--- config.mk ---
export PLATFORM = ihp-sg13g2
export DESIGN_NAME = amo_dmem_arbiter
export DESIGN_NICKNAME = d
export VERILOG_FILES = /design/src/rtl/amo_dmem_arbiter.sv
export SDC_FILE = /design/constraint.sdc
export NUM_CORES = 1
export LEC_CHECK = 0
export ABC_CLOCK_PERIOD_IN_PS = 2400
export BUFFER_PORTS_ARGS = -buffer_cell sg13g2_buf_4
export CAP_MARGIN = 20
export CORE_UTILIZATION = 45
export CTS_CLUSTER_SIZE = 8
export DETAILED_ROUTE_END_ITERATION = 8
export GPL_ROUTABILITY_DRIVEN = 0
export PLACE_DENSITY = 0.95
export SYNTH_ARGS = -nofsm -noshare
export SYNTH_HDL_FRONTEND = slang
export SYNTH_SLANG_ARGS = --single-unit
--- constraint.sdc ---
create_clock -name clk -period 2.4 [get_ports clk]
set_input_delay 0.12 -clock clk [delete_from_list [all_inputs] [get_ports clk]]
set_output_delay 0.12 -clock clk [all_outputs]
set_load 0.01 [all_outputs]
--- src/rtl/amo_dmem_arbiter.sv ---
// amo_dmem_arbiter: shares one data-memory port between the LSU and the AMO
// unit. An AMO read locks the port until its write-back, so the
// read-modify-write is atomic against LSU traffic. A watchdog drops a lock
// that is never completed and pulses amo_abort.
module amo_dmem_arbiter #(
  parameter int DATA_WIDTH   = 32,
  parameter int ADDR_WIDTH   = 32,
  parameter int LOCK_TIMEOUT = 15
) (
  input  logic                  clk,
  input  logic                  rst,
  input  logic                  lsu_req,
  input  logic                  lsu_we,
  input  logic [ADDR_WIDTH-1:0] lsu_addr,
  input  logic [DATA_WIDTH-1:0] lsu_wdata,
  input  logic [3:0]            lsu_mask,
  output logic                  lsu_gnt,
  output logic                  lsu_rvalid,
  output logic [DATA_WIDTH-1:0] lsu_rdata,
  input  logic                  amo_rd_en,
  input  logic                  amo_wr_en,
  input  logic [ADDR_WIDTH-1:0] amo_addr,
  input  logic [DATA_WIDTH-1:0] amo_wdata,
  output logic                  amo_gnt,
  output logic                  amo_rvalid,
  output logic [DATA_WIDTH-1:0] amo_rdata,
  output logic                  amo_abort,
  output logic                  mem_req,
  output logic                  mem_we,
  output logic [ADDR_WIDTH-1:0] mem_addr,
  output logic [DATA_WIDTH-1:0] mem_wdata,
  output logic [3:0]            mem_mask,
  input  logic [DATA_WIDTH-1:0] mem_rdata
);

  typedef enum logic {IDLE, LOCK} state_t;

  localparam logic [7:0] CNT_LAST = 8'(LOCK_TIMEOUT - 1);

  state_t                  state, state_nxt;
  logic [7:0]              lock_cnt, lock_cnt_nxt;
  logic [ADDR_WIDTH-1:0]   lock_addr;
  logic                    last_amo;     // 1: AMO won the last contested grant
  logic                    rd_pend_lsu, rd_pend_amo;
  logic                    lsu_rd_gnt, amo_rd_gnt;
  logic                    conflict;

  // Two requesters competing for the port from IDLE.
  assign conflict = (state == IDLE) && lsu_req && amo_rd_en;

  // Grant selection, memory mux, lock watchdog and next state.
  always_comb begin
    state_nxt    = state;
    lock_cnt_nxt = lock_cnt;
    lsu_gnt      = 1'b0;
    amo_gnt      = 1'b0;
    amo_abort    = 1'b0;
    lsu_rd_gnt   = 1'b0;
    amo_rd_gnt   = 1'b0;
    mem_req      = 1'b0;
    mem_we       = 1'b0;
    mem_addr     = '0;
    mem_wdata    = '0;
    mem_mask     = 4'b0000;
    if (!rst) begin
      case (state)
        IDLE: begin
          if (lsu_req && (!amo_rd_en || last_amo)) begin
            lsu_gnt    = 1'b1;
            lsu_rd_gnt = !lsu_we;
            mem_req    = 1'b1;
            mem_we     = lsu_we;
            mem_addr   = lsu_addr;
            mem_wdata  = lsu_wdata;
            mem_mask   = lsu_mask;
          end else if (amo_rd_en) begin
            amo_gnt      = 1'b1;
            amo_rd_gnt   = 1'b1;
            mem_req      = 1'b1;
            mem_addr     = amo_addr;
            mem_mask     = 4'b1111;
            lock_cnt_nxt = '0;
            state_nxt    = LOCK;
          end
          // a lone amo_wr_en in IDLE has no lock to write back: ignored
        end
        LOCK: begin
          // write-back beats a same-cycle timeout
          if (amo_wr_en) begin
            amo_gnt   = 1'b1;
            mem_req   = 1'b1;
            mem_we    = 1'b1;
            mem_addr  = lock_addr;
            mem_wdata = amo_wdata;
            mem_mask  = 4'b1111;
            state_nxt = IDLE;
          end else if (lock_cnt == CNT_LAST) begin
            amo_abort = 1'b1;
            state_nxt = IDLE;
          end else begin
            lock_cnt_nxt = lock_cnt + 8'd1;
          end
        end
        default: state_nxt = IDLE;
      endcase
    end
  end

  // State, lock bookkeeping, round-robin history and read-return tracking.
  always_ff @(posedge clk) begin
    if (rst) begin
      state       <= IDLE;
      lock_cnt    <= '0;
      lock_addr   <= '0;
      last_amo    <= 1'b1;
      rd_pend_lsu <= 1'b0;
      rd_pend_amo <= 1'b0;
    end else begin
      state       <= state_nxt;
      lock_cnt    <= lock_cnt_nxt;
      if (amo_rd_gnt) lock_addr <= amo_addr;
      if (conflict)   last_amo  <= amo_gnt;
      rd_pend_lsu <= lsu_rd_gnt;
      rd_pend_amo <= amo_rd_gnt;
    end
  end

  // Return data is shared; rvalid steers it. Suppressed while in reset so a
  // read granted just before reset never reports data.
  assign lsu_rvalid = rd_pend_lsu && !rst;
  assign amo_rvalid = rd_pend_amo && !rst;
  assign lsu_rdata  = mem_rdata;
  assign amo_rdata  = mem_rdata;

endmodule

# Word level (Yosys, flattened, before mapping)
# Index checks and enable logic that the tools add are counted.
totals:
  reg_bits: 44
  in_bits: 170
  out_inout_bits: 139
  wordCells: 67
classes:
  add_sub_neg: 1
  n_eq_ne: 5
  mux: 42
  n_bitwise: 2
  reduce_logical: 11
op_table:
  columns: ["operator", "n"]
  rows:
  - ["32-bit two-way mux", 7]
  - ["32-bit case mux with 2 select lines", 2]
  - ["8-bit two-way mux", 4]
  - ["1-bit two-way mux", 19]
  - ["4-bit two-way mux", 4]
  - ["8-bit case mux with 2 select lines", 1]
  - ["8-bit by 1-bit adder with 8-bit output (second input constant)", 1]
  - ["8-bit by 4-bit equality test with 1-bit output (second input constant)", 1]
  - ["2-bit inequality test (second input constant)", 4]
  - ["1-bit case mux with 2 select lines", 4]
  - ["4-bit case mux with 2 select lines", 1]
  - ["1-bit logical AND", 5]
  - ["4-bit AND reduction", 1]
  - ["1-bit zero test", 3]
  - ["3-bit OR reduction", 1]
  - ["1-bit inverter", 2]
  - ["1-bit logical OR", 1]

# Depth between registers and ports, before layout
depth:
  ltp_word: 6
  depth_mapped: 7
  ltp_nobuf: 4

# Least setup slack after synthesis
# OpenSTA, ideal clock, no wires.
synth_timing:
  kind: "reg2out"
  start: "reg state"
  end: "out mem_addr[0]"
  arrival_time_ns: 0.852
  required_ns: 2.280
  setup_slack_ns: 1.428
  path_stages_with_launch: 8
  path_buffers: 3
  cell_sequence: "dfrbpq_1 -> buf_8 -> nor2b_2 -> and3_1 -> buf_2 -> buf_8 -> a22oi_1 -> nand2_1"
synth_via:
  elab_chain_len: 3
synth_lines:
  columns: ["element", "line", "source"]
  rows:
  - ["from (decl)", "40", "state_t state, state_nxt;"]
  - ["from (signal assigned)", "119", "state <= state_nxt;"]
  - ["1-bit inverter", null, null]
  - ["32-bit case mux with 2 select lines (*)", "66", "case (state)"]
  - ["32-bit two-way mux (*)", "65", "if (!rst) begin"]
  - ["to (decl)", "30", "output logic [ADDR_WIDTH-1:0] mem_addr,"]
# Mark *: on every way between the ends. The rest lies on a longest branch, timed or not.

# Final worst setup path
layout_timing:
  start: "reg state"
  end: "out mem_addr[8]"
# Same word-level chain as after synthesis.

==> results.toml <==
[worst_setup_path]
cpPeakStageDelay_ps = 200
critPathLaunchType = "flop"
worstReg2RegStart = "state"
critPathMaxFanout = 8
critPathCaptureType = "primary output"
criticalPathCategory = "reg2out"
crit_path_start = "state"
crit_path_frequent_cell = "buf_1"
worstPathCellList = "buf_1 -> nor2b_1 -> and3_1 -> buf_1 -> buf_2 -> buf_1 -> nand2_1 -> nand2_1 -> buf_4"
r2r_setup_slack_ps = 950
worstPathRequired_ps = 2280
critical_path_arrival_ps = 1700
crit_slowest_cell = "dfrbpq_1"

[clock_network]
cts_tree = "done"
h-tree-depth = 3
clkSlewWorstSetupHoldPaths_ps = 50
cts_sinks = 44
clk_path_buf_depth = 2
root_buffer = "buf_4"
post_cts_resized = 0
cts_buffers = 9
holdBufCountCts = 0
worstSkewPairLatency_ps = 220
cts_setup_buffers = 0

[power_and_ir_drop]
p_leak_uw = 0.327
ir_drop_uv = 3200
total_power_uw = 1750
power.density_mw_per_mm2 = 194

[finish]
final_nets = 852
final_cells = 684
num-fill-cells = 646
layout-drive-gt1-share = 0.332
areaGrowthSynthToFinish_pct = 49.6
diodes = 0

[sta]
hold_viol = 0
fin_skew_ps = 5.14
finalCritPeriodShare = 0.757
rsz0062_at_grt = "no"
tightestPinTransition_ps = 199
final.min_clock_period_ps = 1820
setup-tns-final_ps = 0
report.final.slew_viol_count = 0
drv_fanout = 0
relSlewSlack = 0.921
setup_violations = 0
setup_slack_ps = 582
max_freq_mhz = 550

[place]
pre_cts_slack_ps = 863
hpwl_mm = 15.8
placed_cells = 671
port-buffer-count = 212

[global_route]
grt_use_metal4 = 0.00264
grt_antenna_before_repair = 0
use_metal3 = 0.168
grt_busiest_layer = "Metal2"
grt_max_degree = 9
grt_remaining_overflow = 0
grtUsagemetal2 = 0.250
grt_pass1_vias = 3839
grt_pass1_wl_mm = 26.2
grt_usage = 0.103

[logic_synthesis]
avgSynthCellArea_um2 = 12.9
synth-seq-area-share = 0.357
synth_area_mm2 = 0.00604
synth_warnings = 1
syn_inst = 469
ys_seq_elements = 44
synth.distinct_cells = 32

[drt]
drt-total-wl_mm = 17.7
via_per_inst = 5.35
drt_iter0_drc = 235
num_vias = 3656
final_antenna_net_count = 0
first_pass_iters = 4
drc = 0
wl_per_cell_um = 25.9

[min_path]
hp-start = "lsu_we"
hold_path.class = "in2reg"

[die]
taps = 0
die_x_um = 151
start_util = 0.462
die_y_um = 151
core_area_mm2 = 0.0131
io_pins = 309
dieArea_mm2 = 0.0228
core.rowCount = 30

[flow_run]
cap_violations = 0

[outcome]
outcome = "complete, no violations"
## cell type report
| type | instances | area [µm²] | share of cell area |
|---|---|---|---|
| Tie cell | 44 | 319 | 0.0353 |
| Sequential cell | 44 | 2160 | 0.239 |
| Clock buffer | 9 | 131 | 0.0145 |
| Inverter | 3 | 16.3 | 0.00181 |
| Multi-Input combinational cell | 323 | 2980 | 0.330 |
| Timing Repair Buffer | 257 | 3410 | 0.377 |
| Clock inverter | 4 | 21.8 | 0.00241 |
## metrics by stage
step / hold slack (ps) / utilization / instance area [µm²]
final: 25.1 / 0.692 / 9030
after global routing: 7.47 / 0.692 / 9030
after CTS: 15.0 / 0.692 / 9030
after detailed placement: 240 / 0.680 / 8880
after global placement: 240 / 0.680 / 8880
after floorplan: 173 / - / 6350
## state kept, by name, summed over array words and instances, names as in the netlist
name / flops
rd_pend_lsu: 1
last_amo: 1
rd_pend_amo: 1
lock_addr: 32
lock_cnt: 8
state: 1
## placed cells by master, fill, tap and decap left out
master,netlist,final
buf_4,2,221
nand2_1,129,129
dfrbpq_1,44,44
tiehi,1,44
buf_1,78,44
a21o_1,38,38
a21oi_1,37,37
and2_1,36,36
a22oi_1,32,32
inv_1,3,7
nand3_1,7,7
nor2b_1,6,6
o21ai_1,6,6
nor3_1,4,4
or3_1,4,4
a221oi_1,4,4
and3_1,3,3
nand4_1,3,3
nor2b_2,2,2
nor2_1,2,2
nand2_2,1,1
or2_2,1,1
nand2b_1,1,1
nor4_1,1,1
a21oi_2,1,1
nand3b_1,1,1
and4_1,1,1
xnor2_1,1,1
or4_1,1,1
xor2_1,1,1
buf_2,10,1
## final timing paths
kind / end / depth (start not counted)
setup / recovery: mem_addr[8] / 9
hold / removal: rd_pend_lsu / 2
setup reg to reg: lock_addr[11] / 8
hold reg to reg: lock_addr[17] / 2
## cells in the mapped netlist (all sizes together)
master / count / area share
buf: 98 / 0.14
xor2: 1 / 0.0024
or4: 1 / 0.0024
and4: 1 / 0.0024
nor2: 2 / 0.0024
nand4: 3 / 0.0054
nor3: 4 / 0.0060
dfrbpq: 44 / 0.36
inv: 3 / 0.0027
o21ai: 6 / 0.0090
or2: 1 / 0.0018
nor4: 1 / 0.0018
nand2b: 1 / 0.0015
a221oi: 4 / 0.0096
a22oi: 32 / 0.058
and2: 36 / 0.054
xnor2: 1 / 0.0024
a21o: 38 / 0.080
and3: 3 / 0.0063
or3: 4 / 0.0084
tiehi: 1 / 0.0012
nor2b: 8 / 0.013
nand3b: 1 / 0.0021
nand2: 130 / 0.16
a21oi: 38 / 0.058
nand3: 7 / 0.011
## cells by family (layout without fill, tap and decap cells)
group | count (synthesis) | after routing | share of synthesized area
DFF | 44 | 44 | 0.357
AOI/OAI and AO/OA | 118 | 118 | 0.214
buffers and inverters | 101 | 273 | 0.148
other | 1 | 44 | 0.00120
xor gates and xnor gates | 2 | 2 | 0.00481
and+or+nand+nor | 203 | 203 | 0.275
## critical path, delay by kind of cell (launching register included)
kind	cells	cell delay [ps]
flops	1	200
buf+inv	5	800
simple gates	4	470
## power by group
part	total [µW]	switching, µW	internal, µW
clock network	297	154	143
logic	413	174	239
registers	1040	12.4	1030
total	1750	341	1410
## metal layers
layer	wire, µm	up-vias
Metal5	0	-
Metal4	470	0
Metal3	8310	98
Metal2	8930	1629
Metal1	-	1929
Power figures use the tool's default switching activity.
